## src/rtl/armleosoc_clint_access_arbiter_if.sv

```systemverilog
// Requester-side and downstream register-port signals of the CLINT access arbiter.
// The arbiter connects through the slave modport; requesters and the peripheral use master.
interface armleosoc_clint_access_arbiter_if #(
  parameter int REQ_COUNT = 4
);
  logic [REQ_COUNT-1:0]    req_valid;
  logic [REQ_COUNT-1:0]    req_ready;
  logic [REQ_COUNT-1:0]    req_write;
  logic [REQ_COUNT*16-1:0] req_address;
  logic [REQ_COUNT*32-1:0] req_wdata;
  logic [REQ_COUNT*4-1:0]  req_wbe;
  logic [REQ_COUNT-1:0]    resp_valid;
  logic [REQ_COUNT-1:0]    resp_ready;
  logic [31:0]             resp_rdata;
  logic                    resp_error;
  logic [15:0]             address;
  logic                    write;
  logic                    read;
  logic [31:0]             write_data;
  logic [3:0]              write_byteenable;
  logic [31:0]             read_data;
  logic                    address_error;

  modport slave (
    input  req_valid, req_write, req_address, req_wdata, req_wbe, resp_ready,
           read_data, address_error,
    output req_ready, resp_valid, resp_rdata, resp_error, address, write, read,
           write_data, write_byteenable
  );

  modport master (
    output req_valid, req_write, req_address, req_wdata, req_wbe, resp_ready,
           read_data, address_error,
    input  req_ready, resp_valid, resp_rdata, resp_error, address, write, read,
           write_data, write_byteenable
  );
endinterface

```

## src/rtl/armleosoc_clint_access_arbiter.sv

```systemverilog
// Round-robin arbiter sharing one CLINT register port among REQ_COUNT requesters,
// one single-beat read or write at a time.
//
// state    | meaning
// S_IDLE   | scan requesters from rr_ptr, accept the first valid one
// S_ACCESS | one-cycle downstream access from the latched request
// S_RESP   | hold response to the granted requester until resp_ready
module armleosoc_clint_access_arbiter #(
  parameter int REQ_COUNT = 4
) (
  input  logic                           clk,
  input  logic                           rst_n,
  armleosoc_clint_access_arbiter_if.slave bus
);
  localparam int ADDR_WIDTH = 16;
  localparam int DATA_WIDTH = 32;
  localparam int STRB_WIDTH = 4;
  localparam int PTR_W      = (REQ_COUNT > 1) ? $clog2(REQ_COUNT) : 1;

  typedef enum logic [1:0] {
    S_IDLE   = 2'd0,
    S_ACCESS = 2'd1,
    S_RESP   = 2'd2
  } state_t;

  state_t                  state_q, state_d;
  logic [PTR_W-1:0]        rr_ptr_q, rr_ptr_d;
  logic [PTR_W-1:0]        grant_q;
  logic [PTR_W-1:0]        grant_idx;
  logic [PTR_W-1:0]        scan_idx;
  logic                    grant_found;
  logic                    write_q;
  logic [ADDR_WIDTH-1:0]   addr_q;
  logic [DATA_WIDTH-1:0]   wdata_q;
  logic [STRB_WIDTH-1:0]   wbe_q;
  logic [DATA_WIDTH-1:0]   rdata_q;
  logic                    err_q;
  logic                    misaligned;

  assign misaligned = (addr_q[1:0] != 2'b00);

  // Scan from the highest offset down so the lowest offset from rr_ptr wins.
  always_comb begin
    grant_found = 1'b0;
    grant_idx   = '0;
    scan_idx    = '0;
    for (int i = REQ_COUNT - 1; i >= 0; i--) begin
      scan_idx = PTR_W'((int'(rr_ptr_q) + i) % REQ_COUNT);
      if (bus.req_valid[scan_idx]) begin
        grant_found = 1'b1;
        grant_idx   = scan_idx;
      end
    end
  end

  always_ff @(posedge clk or negedge rst_n) begin
    if (!rst_n) begin
      state_q  <= S_IDLE;
      rr_ptr_q <= '0;
    end else begin
      state_q  <= state_d;
      rr_ptr_q <= rr_ptr_d;
    end
  end

  always_comb begin
    state_d  = state_q;
    rr_ptr_d = rr_ptr_q;
    case (state_q)
      S_IDLE: begin
        if (grant_found) begin
          state_d  = S_ACCESS;
          rr_ptr_d = (grant_idx == PTR_W'(REQ_COUNT - 1)) ? '0 : grant_idx + PTR_W'(1);
        end
      end
      S_ACCESS: state_d = S_RESP;
      S_RESP: begin
        if (bus.resp_ready[grant_q]) state_d = S_IDLE;
      end
      default: state_d = S_IDLE;
    endcase
  end

  always_comb begin
    bus.req_ready  = '0;
    bus.resp_valid = '0;
    bus.write      = 1'b0;
    bus.read       = 1'b0;
    case (state_q)
      S_IDLE: begin
        if (grant_found) bus.req_ready[grant_idx] = 1'b1;
      end
      S_ACCESS: begin
        if (!misaligned) begin
          bus.write = write_q;
          bus.read  = !write_q;
        end
      end
      S_RESP: bus.resp_valid[grant_q] = 1'b1;
      default: ;
    endcase
  end

  always_ff @(posedge clk or negedge rst_n) begin
    if (!rst_n) begin
      grant_q <= '0;
      write_q <= 1'b0;
      addr_q  <= '0;
      wdata_q <= '0;
      wbe_q   <= '0;
      rdata_q <= '0;
      err_q   <= 1'b0;
    end else begin
      if (state_q == S_IDLE && grant_found) begin
        grant_q <= grant_idx;
        write_q <= bus.req_write[grant_idx];
        addr_q  <= bus.req_address[int'(grant_idx)*ADDR_WIDTH +: ADDR_WIDTH];
        wdata_q <= bus.req_wdata[int'(grant_idx)*DATA_WIDTH +: DATA_WIDTH];
        wbe_q   <= bus.req_wbe[int'(grant_idx)*STRB_WIDTH +: STRB_WIDTH];
      end
      // Misaligned accesses never reach the peripheral, so its error input is ignored.
      if (state_q == S_ACCESS) begin
        if (misaligned) begin
          err_q   <= 1'b1;
          rdata_q <= '0;
        end else begin
          err_q   <= bus.address_error;
          rdata_q <= (!write_q && !bus.address_error) ? bus.read_data : '0;
        end
      end
    end
  end

  assign bus.address          = addr_q;
  assign bus.write_data       = wdata_q;
  assign bus.write_byteenable = wbe_q;
  assign bus.resp_rdata       = rdata_q;
  assign bus.resp_error       = err_q;
endmodule

```

## src/flat_wrapper.sv

```systemverilog
// flat-port wrapper written by rule: the top's interface ports become plain ports
module armleosoc_clint_access_arbiter_flat 
#(
  parameter int REQ_COUNT = 4
)
  (clk, rst_n, bus_req_valid, bus_req_write, bus_req_address, bus_req_wdata, bus_req_wbe, bus_resp_ready, bus_read_data, bus_address_error, bus_req_ready, bus_resp_valid, bus_resp_rdata, bus_resp_error, bus_address, bus_write, bus_read, bus_write_data, bus_write_byteenable);
  armleosoc_clint_access_arbiter_if #(.REQ_COUNT(REQ_COUNT)) bus_i ();
  input  logic clk;
  input  logic rst_n;
  input wire logic [$bits(bus_i.req_valid)-1:0] bus_req_valid;
  input wire logic [$bits(bus_i.req_write)-1:0] bus_req_write;
  input wire logic [$bits(bus_i.req_address)-1:0] bus_req_address;
  input wire logic [$bits(bus_i.req_wdata)-1:0] bus_req_wdata;
  input wire logic [$bits(bus_i.req_wbe)-1:0] bus_req_wbe;
  input wire logic [$bits(bus_i.resp_ready)-1:0] bus_resp_ready;
  input wire logic [$bits(bus_i.read_data)-1:0] bus_read_data;
  input wire logic [$bits(bus_i.address_error)-1:0] bus_address_error;
  output wire logic [$bits(bus_i.req_ready)-1:0] bus_req_ready;
  output wire logic [$bits(bus_i.resp_valid)-1:0] bus_resp_valid;
  output wire logic [$bits(bus_i.resp_rdata)-1:0] bus_resp_rdata;
  output wire logic [$bits(bus_i.resp_error)-1:0] bus_resp_error;
  output wire logic [$bits(bus_i.address)-1:0] bus_address;
  output wire logic [$bits(bus_i.write)-1:0] bus_write;
  output wire logic [$bits(bus_i.read)-1:0] bus_read;
  output wire logic [$bits(bus_i.write_data)-1:0] bus_write_data;
  output wire logic [$bits(bus_i.write_byteenable)-1:0] bus_write_byteenable;
  assign bus_i.req_valid = bus_req_valid;
  assign bus_i.req_write = bus_req_write;
  assign bus_i.req_address = bus_req_address;
  assign bus_i.req_wdata = bus_req_wdata;
  assign bus_i.req_wbe = bus_req_wbe;
  assign bus_i.resp_ready = bus_resp_ready;
  assign bus_i.read_data = bus_read_data;
  assign bus_i.address_error = bus_address_error;
  assign bus_req_ready = bus_i.req_ready;
  assign bus_resp_valid = bus_i.resp_valid;
  assign bus_resp_rdata = bus_i.resp_rdata;
  assign bus_resp_error = bus_i.resp_error;
  assign bus_address = bus_i.address;
  assign bus_write = bus_i.write;
  assign bus_read = bus_i.read;
  assign bus_write_data = bus_i.write_data;
  assign bus_write_byteenable = bus_i.write_byteenable;
  armleosoc_clint_access_arbiter #(.REQ_COUNT(REQ_COUNT)) u_core (.clk(clk), .rst_n(rst_n), .bus(bus_i));
endmodule
```

## config.mk

```make
export PLATFORM = asap7
export DESIGN_NAME = armleosoc_clint_access_arbiter_flat
export DESIGN_NICKNAME = d
export VERILOG_FILES = /design/src/rtl/armleosoc_clint_access_arbiter_if.sv /design/src/rtl/armleosoc_clint_access_arbiter.sv /design/src/flat_wrapper.sv
export SDC_FILE = /design/constraint.sdc
export NUM_CORES = 1
export LEC_CHECK = 0
export ABC_AREA = 0
export BUFFER_PORTS_ARGS = -buffer_cell BUFx2_ASAP7_75t_R
export CAP_MARGIN = 5
export CORE_ASPECT_RATIO = 0.7
export CORE_UTILIZATION = 46
export CORNER = TC
export DETAILED_ROUTE_END_ITERATION = 8
export GPL_TIMING_DRIVEN = 0
export HOLD_SLACK_MARGIN = 2.0
export PLACE_DENSITY = 0.87
export SETUP_SLACK_MARGIN = 40.0
export SLEW_MARGIN = 20
export SYNTH_ARGS = -nofsm -noshare
export SYNTH_HDL_FRONTEND = slang
export SYNTH_SLANG_ARGS = --single-unit
```

## constraint.sdc

```tcl
# times in ps, capacitances in fF
create_clock -name clk -period 360 [get_ports clk]
set_input_delay 72 -clock clk [delete_from_list [all_inputs] [get_ports clk]]
set_output_delay 72 -clock clk [all_outputs]
set_load 5 [all_outputs]
```

==> out/results.ini, run 1 <==
[pwr]
power.density_nw_per_um2=18100
peakVddDrop_mv=7.82
power_leakage_nw=90.2

[final_layout]
drive_above_1_share_pct=53.2
n_antenna_cell=0
final_cells=1109
area_growth_syn_to_layout_pct=53.8
finalNetCount=1281

[yosys]
synthArstFlopShare_pct=100
ys_seq_elements=92
synth_cells=534
yosysWarnings=1
post_synth_num_cell_types=26
synth_area_per_cell_um2=0.145
netlist_area_um2=77.4
ys_seq_area_share_pct=45.0
synth_flop_cell=DFFASRHQNx1

[placement]
place_inst=1054
place.gp.congestion=0.588
post-dp-hpwl_um=2110
io_buffer_count=349

[setup_path]
crit_path_top_delay_cell=DFFASRHQNx1
crit_chain=BUFx6f > OAI21x1 > AO221x1 > BUFx6f > OAI21x1 > BUFx6f > AND3x1 > BUFx3
arrival_ps=311
cp.buffers_inverters=4
critPathCaptureType=output pin
path_delay_family=buffers and inverters
required_ps=288
worst_path_most_repeated_cell=BUFx6f
critPathMaxStageDelay_ps=64
critPathMaxFanout=6
crit_type=reg -> out
startpoint_type=flip-flop

[global_route]
grt_pass1_vias=7466
grt_usage_pct=14.0
grt_overflow=0
grt_pass1_wl_um=3970
grt_max_degree=38

[floorplanning]
io_pins=350
placeableCoreArea_um2=163
start_util_pct=47.6
rows=39
die_area_um2=225
die_h_um=12.9
die_w_um=17.5

[job]
drv_cap=0

[timing]
rsz0062_at_grt=yes
skew_ps=4.88
finalCriticalPeriod_ps=383
hold_violations=0
slew_headroom_pct=70.1
worst_slack_ps=-23.2
worst_hold_slack_ps=4.31
max_freq_mhz=2610
setup-violations-final=4
drv_slew=0
timing.final.crit_share_pct=106
worstMarginPinSlew_ps=95.7

[clock_tree]
clk_path_buf_depth=2
cts_tree=built
cts_hold_buf=0
ctsRootBufferMaster=BUFx4
cts_buffers=9
clkSlewWorstSetupHoldPaths_ps=30
htreeDepth=3
clock_sinks=92
clk_latency_ps=67

[detailed_routing]
routedWlPerCell_um=2.50
wirelength_um=2770
ant_nets=0
first_iter_violations=225
first_pass_iters=4
drc=0
routed_via_density=7.43
vias=8244

[run_status]
violations=negative setup slack
status=finished, violations left

[worst_hold_path]
hp-class=in -> async

==> cells in the final DEF (no fill, tap or decap), types with 3 or more instances in the layout <==
master,count
BUFx2,379
DFFASRHQNx1,92
AO221x1,54
OAI21x1,6
AO22x1,36
AO21x1,59
BUFx12f,11
AO22x2,18
TIEHIx1,92
NAND2x1,6
AND3x1,4
BUFx6f,16
AO32x1,32
BUFx3,35
INVx1,95
BUFx4,9
INVx4,3
OA211x2,56
BUFx4f,3
==> state kept, by name, summed over array words and instances, names as in the netlist <==
| register | count |
|---|---|
| u_core.bus.resp_rdata | 32 |
| u_core.bus.write_byteenable | 4 |
| u_core.bus.address | 16 |
| u_core.bus.write_data | 32 |
| u_core.bus.resp_error | 1 |
| u_core.state_q | 2 |
| u_core.rr_ptr_q | 2 |
| u_core.write_q | 1 |
| u_core.grant_q | 2 |
==> kinds of logic (layout without fill, tap and decap cells) <==
logic type      count (synthesis)  count (layout)  share of synthesized area [%]
compound gates                265             265                           40.7
xor+xnor                        1               1                          0.207
flops                          92              92                           45.0
buf+inv                       153             559                           11.0
other cells                     1              92                         0.0565
simple gates                   22              22                           2.97
==> Yosys cell counts, drive strengths merged, types with 4 or more instances <==
cell	instances	area, um^2
DFFASRHQN	92	34.9
AO21	59	5.16
AND4	4	0.423
AO221	54	7.87
AO32	32	3.73
OA211	56	6.53
AO22	54	7.09
AND3	4	0.350
NAND2	6	0.525
BUF	56	4.26
OAI21	6	0.700
INV	97	4.27
==> power breakdown <==
| part | leakage [nW] | switching (mW) | internal (mW) |
|---|---|---|---|
| Sequential | 15.0 | 0.0471 | 0.475 |
| Combinational | 73.1 | 0.779 | 0.674 |
| Clock | 2.18 | 0.116 | 0.0677 |
| Total | 90.2 | 0.942 | 1.22 |
==> cell type report <==
| class | count | area [um^2] |
|---|---|---|
| Fill cell | 849 | 43.5 |
| Sequential cell | 92 | 34.9 |
| Multi-Input combinational cell | 288 | 34.6 |
| Timing Repair Buffer | 390 | 31.4 |
| Buffer | 56 | 5.47 |
| Inverter | 97 | 4.29 |
| Tie cell | 92 | 4.02 |
| Tap cell | 78 | 2.27 |
| Clock buffer | 10 | 1.12 |
| Clock inverter | 6 | 1.05 |
==> per-layer routing <==
layer,wire length (um),vias up,track usage [%]
M1,-,2907,-
M3,1120,1000,23.9
M7,0,-,0
M2,862,4154,32.2
M4,608,183,8.49
M5,183,0,5.49
M6,0,0,0
==> through the flow <==
step	setup slack (ps)	power (mW)	cell area, um^2	TNS, ps	util (%)
2_1_floorplan	44.7	1.46	81.4	0	-
3_3_place_gp	-26.4	1.78	109	-44.0	67.1
3_5_place_dp	-25.7	1.79	110	-45.5	67.5
4_1_cts	-22.5	2.06	115	-83.0	71.0
5_1_grt	-34.0	2.23	119	-119	73.2
6_report	-23.2	2.16	119	-80.6	73.2
==> worst paths after layout <==
| path | start | endpoint | slack, ps | cells after the start |
|---|---|---|---|---|
| max | u_core.rr_ptr_q[1]$_DFFE_PN0P_ | bus_req_ready[1] | -23 | 8 |
| min | rst_n | u_core.bus.address[11]$_DFFE_PN0P_ | 4 | 1 |
| max reg2reg | u_core.rr_ptr_q[1]$_DFFE_PN0P_ | u_core.bus.write_data[30]$_DFFE_PN0P_ | 11 | 13 |
| min reg2reg | u_core.bus.resp_error$_DFFE_PN0P_ | u_core.bus.resp_error$_DFFE_PN0P_ | 57 | 1 |
| max in group asynchronous | rst_n | u_core.bus.write_byteenable[3]$_DFFE_PN0P_ | 267 | 2 |
| min in group clk | bus_read_data[17] | u_core.bus.resp_rdata[17]$_DFFE_PN0P_ | 23 | 2 |
==> worst register-to-register path: stages (launching register included) <==
cell and delay [ps]:
DFFASRHQNx1 66, BUFx6f 25, BUFx3 19, BUFx4f 18, AO21x1 22, NAND2x1 12
AND4x2 38, BUFx3 21, BUFx6f 17, BUFx6f 17, BUFx12f 17, BUFx12f 17
AO22x1 21, AO221x1 22
==> what timing repair did <==
item / in CTS / in global routing
resized for setup: 38 / 56
setup buffers: 23 / 11
setup endpoints to repair: 32 / 49
hold endpoints to repair: 0 / 0
cloned: 0 / 5
pin swaps: 6 / 7
Power figures use the tool's default switching activity.
==> run 2, diff against run 1 <==
--- a/config.mk
+++ b/config.mk
@@ -6,14 +6,14 @@
 export NUM_CORES = 1
 export LEC_CHECK = 0
-export ABC_AREA = 0
+export ABC_AREA = 1
 export BUFFER_PORTS_ARGS = -buffer_cell BUFx2_ASAP7_75t_R
-export CAP_MARGIN = 5
+export CAP_MARGIN = 25
 export CORE_ASPECT_RATIO = 0.7
-export CORE_UTILIZATION = 46
+export CORE_UTILIZATION = 51
 export CORNER = TC
 export DETAILED_ROUTE_END_ITERATION = 8
 export GPL_TIMING_DRIVEN = 0
 export HOLD_SLACK_MARGIN = 2.0
-export PLACE_DENSITY = 0.87
+export PLACE_DENSITY = 0.88
 export SETUP_SLACK_MARGIN = 40.0
 export SLEW_MARGIN = 20
==> constraint.sdc (replaced) <==
# times in ps, capacitances in fF
create_clock -name clk -period 360 [get_ports clk]
set_input_delay 72 -clock clk [delete_from_list [all_inputs] [get_ports clk]]
set_output_delay 72 -clock clk [all_outputs]
set_load 0.5 [all_outputs]
==> run 2 against run 1 <==
The flow still finishes with violations (negative setup slack). Worst setup slack got worse by 60 ps. Critical path depth is 4 higher. Core utilization grew 1.5 points. Global-route usage increased by 0.12 points.
==> out/results.ini, run 2 <==
[timing]
worst_slack_ps=-83.6  ; -60.4 ps
finalCriticalPeriod_ps=444  ; +60.4 ps
hold_violations=0  ; unchanged
skew_ps=5.73  ; +0.852 ps
drv_slew=0  ; unchanged
rsz0062_at_grt=yes
max_freq_mhz=2250  ; -14%
slew_headroom_pct=73.3  ; +3.2 points
worst_hold_slack_ps=18.1  ; +13.8 ps
setup-violations-final=57  ; +53
timing.final.crit_share_pct=123  ; +17 points
worstMarginPinSlew_ps=85.4  ; -10.3 ps

[final_layout]
drive_above_1_share_pct=37.5  ; -16 points
area_growth_syn_to_layout_pct=43.3
final_cell_mix=366 x BUFx2, 166 x AOI21x1, 154 x INVx1
postLayoutCellArea_um2=160  ; +34%
n_antenna_cell=0  ; unchanged
final_common_cell=BUFx2
finalNetCount=1668  ; +30%

[detailed_routing]
drc=0  ; unchanged
wirelength_um=3470  ; +25%
vias=10500  ; +27%
first_pass_iters=4  ; unchanged
routed_via_density=6.97  ; -6.3%
routedWlPerCell_um=2.30  ; -8.0%
first_iter_violations=250  ; +11%
ant_nets=0  ; unchanged

[floorplanning]
die_w_um=19.7  ; +12%
die_area_um2=283  ; +26%
io_pins=350  ; unchanged
start_util_pct=52.2  ; +4.6 points
die_h_um=14.4  ; +12%
placeableCoreArea_um2=214  ; +32%
rows=45  ; +15%

[yosys]
yosysWarnings=1  ; unchanged
synth_flop_cell=DFFASRHQNx1
synth_top_area_share_pct=31.3  ; -14 points
ys_seq_area_share_pct=31.3  ; -14 points
ys_seq_elements=92  ; unchanged
synth_area_leaders=DFFASRHQNx1 31%, AOI21x1 17%, NAND2x1 9.6%, NAND3x1 7.6%, OAI21x1 6.4%
yosys.area.top_type=DFFASRHQNx1
synth_area_per_cell_um2=0.122  ; -16%
synthMostInstantiatedCell=AOI21x1
netlist_area_um2=112  ; +44%
synth_commonest_cells=166 x AOI21x1, 157 x INVx1, 122 x NAND2x1
synthArstFlopShare_pct=100  ; unchanged
post_synth_num_cell_types=26  ; unchanged
synth_cells=914  ; +71%

[setup_path]
startpoint_type=flip-flop
crit_type=reg -> out
critPathMaxFanout=6  ; unchanged
ff2ff_path_depth=15  ; +2
arrival_ps=372  ; +60 ps
critPathCaptureType=output pin
required_ps=288  ; about the same

[clock_tree]
clkSlewWorstSetupHoldPaths_ps=33  ; +3 ps
clock_sinks=92  ; unchanged
clk_path_buf_depth=2  ; unchanged
htreeDepth=3  ; unchanged
cts_buffers=9  ; unchanged
clk_latency_ps=69  ; +2 ps
ctsRootBufferMaster=BUFx4
cts_tree=built

[placement]
dpl_cell_area_um2=145  ; +32%
io_buffer_count=349  ; unchanged
place.gp.congestion=0.602  ; +2.3%
post-dp-hpwl_um=2630  ; +25%

[run_status]
violations=negative setup slack
status=finished, violations left

[global_route]
grt_overflow=0  ; unchanged
grt_pass1_wl_um=5050  ; +27%
grt_max_degree=37  ; -2.6%
grt_usage_pct=14.1  ; +0.12 points
grt_pass1_vias=9748  ; +31%

[worst_hold_path]
hp-class=in -> reg
hold_depth=3

[job]
drv_cap=0  ; unchanged

## run 2: cell types whose count changed after synthesis, moves of 7 or more
cell     before  now
OAI21x1       6   61
INVx1        96  157
OA211x2      56    0
NAND3x1       0   53
NOR2x1        1   74
AO21x1       59    2
AOI21x1       2  166
NAND2x1       6  122
AO221x1      54    0
OR3x1         0   53
AND3x1        4   11
AO22x1       54    0
## run 2: logic make-up (layout without fill, tap and decap cells)
family	after synthesis	after routing	synth area share (%)
AOI/OAI and AO/OA	264	264	27.5
xor gates and xnor gates	2	2	0.300
buffers and inverters	232	645	12.0
DFF	92	92	31.3
other	1	92	0.0392
and+or+nand+nor	323	323	28.9
## run 2: path summary, 6_finish.rpt
check | from | endpoint | slack (ps)
worst max register to register | u_core.rr_ptr_q[0]$_DFFE_PN0P_ | u_core.bus.write_data[13]$_DFFE_PN0P_ | -23
worst max-delay path | u_core.rr_ptr_q[0]$_DFFE_PN0P_ | bus_req_ready[0] | -84
worst min-delay path | bus_address_error | u_core.bus.resp_error$_DFFE_PN0P_ | 18
min in group asynchronous | rst_n | u_core.bus.resp_rdata[10]$_DFFE_PN0P_ | 20
worst min register to register | u_core.bus.resp_error$_DFFE_PN0P_ | u_core.bus.resp_error$_DFFE_PN0P_ | 58
max in group asynchronous | rst_n | u_core.bus.write_data[10]$_DFFE_PN0P_ | 255
## run 2: cell type report
class	count	area (um^2)
well taps	90	2.62
repair buffers	397	32.7
multi-input cells	589	66.3
inverters	158	7.03
fillers	1064	54.0
tie cells	92	4.02
clock inverters	6	1.31
plain buffers	74	10.1
clock buffers	10	0.991
flip-flops and latches	92	34.9
## run 2: what timing repair did
action,CTS,global route
hold endpoints to repair,0,6
cloned,2,6
setup buffers,23,14
endpoints found under the setup margin,64,63
resized for setup,93,81
hold buffers,0,1
pin swaps,15,52
## run 2: worst max-delay path, cell delays in order, from the launching register on
cell         delay (ps)
DFFASRHQNx1          67
BUFx6f               29
BUFx12f              22
XNOR2x1              28
NOR2x1               16
NOR2x1               13
AOI21x1              27
NOR2x2               21
BUFx6f               22
NOR2x2               13
NAND2x2              14
NOR2x1               12
BUFx3                18
## run 2: stage by stage
step	cells	util, %	setup TNS, ps	setup slack, ps
after global routing	1508	74.7	-1753	-98.8
after floorplan	1005	-	0	7.71
after CTS	1487	71.4	-580	-81.9
after detailed placement	1446	68.0	-1487	-47.0
final	1508	74.7	-1087	-83.6
after global placement	1444	67.7	-1293	-46.6
## run 2: routing by layer
| metal | global-route usage [%] | wire length [um] | vias up |
|---|---|---|---|
| M7 | 0 | 0 | - |
| M3 | 24.6 | 1470 | 950 |
| M6 | 0 | 0 | 4 |
| M5 | 7.07 | 298 | 4 |
| M2 | 33.2 | 1180 | 5440 |
| M1 | - | - | 3855 |
| M4 | 5.19 | 513 | 251 |
Power of run 2 is not shown: default switching activity piles up to over one toggle a cycle in this logic, so the estimate is an artifact.
==> run 3, diff against run 2 <==
Settings changed: CTS_BUF_LIST set to BUFx4_ASAP7_75t_R BUFx8_ASAP7_75t_R BUFx16f_ASAP7_75t_R, REMOVE_ABC_BUFFERS set to 1.
==> run 3 against run 2 <==
Largest cell class unchanged. Register-to-register slack worse by 59 ps. Wire length grew 19%. Die area unchanged. Clock skew shrank 0.56 ps. The flow still finishes with violations (negative setup slack). Sequential share of layout area is 1.2 points lower. Critical endpoint is now bus_req_ready[1]. Critical path depth rose by 2. Global-route usage up 2.8 points. Cell count up 1.7%.
==> out/results.ini, run 3 (synthesis gave the netlist of run 2 again) <==
[setup_path]
crit_path_top_delay_cell=DFFASRHQNx1
critPathCaptureType=output pin
arrival_ps=423  ; +51 ps
critPathMaxStageDelay_ps=74  ; +7 ps
crit_chain=BUFx6f > BUFx6f > NAND2x2 > AOI21x1 > NOR2x1 > INVx1 > AOI21x1 > NAND2x2 > BUFx16f > NAND2x2 > BUFx6f > BUFx12f > AND3x1 > BUFx3
required_ps=288  ; about the same
crit_type=reg -> out
critPathMaxFanout=4  ; -2
startpoint_type=flip-flop

[global_route]
grt_pass1_wl_um=5990  ; +19%
grt_usage_pct=16.9  ; +2.8 points
grt_pass1_vias=10700  ; +10%
grt_overflow=0  ; unchanged
grt_max_degree=45  ; +22%

[timing]
slew_headroom_pct=33.7  ; -40 points
worstMarginPinSlew_ps=212  ; +127 ps
hold_violations=0  ; unchanged
drv_slew=0  ; unchanged
max_freq_mhz=2020  ; -10%
worst_slack_ps=-135  ; -50.9 ps
timing.final.crit_share_pct=137  ; +14 points
skew_ps=5.17  ; -0.563 ps
rsz0062_at_grt=yes
finalCriticalPeriod_ps=495  ; +50.9 ps
setup-violations-final=61  ; +7.0%

[job]
drv_cap=0  ; unchanged

[detailed_routing]
route.m4.wl_um=767  ; +50%
wirelength_um=4110  ; +19%
routed_via_density=7.48  ; +7.4%
route.m3.wl_um=1860  ; +26%
first_iter_violations=245  ; -2.0%
wl_m2_um=1130  ; -4.3%
ant_nets=0  ; unchanged
vias=11500  ; +9.3%
drc=0  ; unchanged
first_pass_iters=4  ; unchanged
routedWlPerCell_um=2.68  ; +17%

[clock_tree]
cts_tree=built
ctsRootBufferMaster=BUFx4
cts_buffers=9  ; unchanged
clk_path_buf_depth=2  ; unchanged
clock_sinks=92  ; unchanged
clk_latency_ps=68  ; about the same
clkSlewWorstSetupHoldPaths_ps=33  ; about the same
htreeDepth=3  ; unchanged

[floorplanning]
io_pins=350  ; unchanged
die_w_um=19.7  ; unchanged
placeableCoreArea_um2=214  ; unchanged
die_area_um2=283  ; unchanged
die_h_um=14.4  ; unchanged
start_util_pct=52.2  ; unchanged
rows=45  ; unchanged

[placement]
post-dp-hpwl_um=2570  ; -2.3%
dp_worst_setup_slack_ps=-232  ; -185 ps
io_buffer_count=349  ; unchanged
place.gp.congestion=0.588  ; -2.2%

[final_layout]
fin_util_pct=79.2  ; +4.4 points
finalNetCount=1694  ; +1.6%
drive_above_1_share_pct=37.9  ; +0.36 points
n_antenna_cell=0  ; unchanged
area_growth_syn_to_layout_pct=51.7
final_cell_mix=339 x BUFx2, 166 x AOI21x1, 153 x INVx1
fillers=801  ; -25%
final_common_cell=BUFx2

[run_status]
violations=negative setup slack
status=finished, violations left

[worst_hold_path]
hp-class=in -> async

==> run 3: changes by cell type in the layout (fill, tap and decap cells not counted), moves of 7 or more <==
| cell | before | now |
|---|---|---|
| BUFx3 | 36 | 50 |
| NAND3x1 | 41 | 51 |
| BUFx4f | 8 | 1 |
| NAND3x2 | 12 | 2 |
| BUFx12f | 24 | 62 |
| BUFx2 | 366 | 339 |
==> run 3: per-layer routing <==
| layer | global-route usage, % | vias up |
|---|---|---|
| M5 | 8.36 | 4 |
| M2 | 34.8 | 5873 |
| M1 | - | 3918 |
| M7 | 0 | - |
| M3 | 32.2 | 1385 |
| M4 | 8.30 | 292 |
| M6 | 0 | 4 |
==> run 3: worst max-delay path, delay by kind of cell (launching register included) <==
| family | cells | cell delay (ps) |
|---|---|---|
| buffers and inverters | 7 | 146 |
| and+or+nand+nor | 5 | 89 |
| AOI/OAI and AO/OA | 2 | 38 |
| DFF | 1 | 74 |
==> run 3: final cells by class <==
| cell class | count | area, um^2 | share of cell area, % |
|---|---|---|---|
| multi-input combinational | 590 | 64.9 | 38.3 |
| timing repair buffer | 496 | 53.7 | 31.7 |
| sequential | 92 | 34.9 | 20.6 |
| inverter | 158 | 7.06 | 4.17 |
| tie | 92 | 4.02 | 2.38 |
| tap | 90 | 2.62 | 1.55 |
| clock inverter | 7 | 1.25 | 0.740 |
| clock buffer | 9 | 0.919 | 0.542 |
==> run 3: timing repair <==
action	4_1_cts	5_1_grt
gates resized for setup	134	25
gates cloned	12	0
endpoints found under the hold margin	3	0
setup buffers	70	8
endpoints found under the setup margin	64	68
pin swaps	54	7
hold buffers	1	0
==> run 3: final timing paths <==
check / from / cells after the start / slack [ps] / end
max in group asynchronous: rst_n / 3 / 264 / u_core.bus.address[6]$_DFFE_PN0P_
min in group clk: bus_read_data[31] / 2 / 18 / u_core.bus.resp_rdata[31]$_DFFE_PN0P_
hold reg to reg: u_core.bus.resp_error$_DFFE_PN0P_ / 1 / 59 / u_core.bus.resp_error$_DFFE_PN0P_
setup / recovery: u_core.rr_ptr_q[0]$_DFFE_PN0P_ / 14 / -135 / bus_req_ready[1]
setup reg to reg: u_core.rr_ptr_q[0]$_DFFE_PN0P_ / 18 / -82 / u_core.bus.write_data[19]$_DFFE_PN0P_
hold / removal: rst_n / 2 / 17 / u_core.bus.resp_rdata[16]$_DFFE_PN0P_
==> run 3: through the flow <==
stage | cells | hold WS [ps] | instance area [um^2] | setup TNS, ps
finish | 1534 | 16.6 | 169 | -4282
global route | 1534 | 13.8 | 169 | -4438
CTS | 1526 | 16.3 | 167 | -1844
detailed placement | 1427 | 59.1 | 148 | -9432
global placement | 1370 | 58.0 | 137 | -71971
floorplan | 931 | 50.8 | 109 | -55432
Power of run 3 is left out for the same reason.
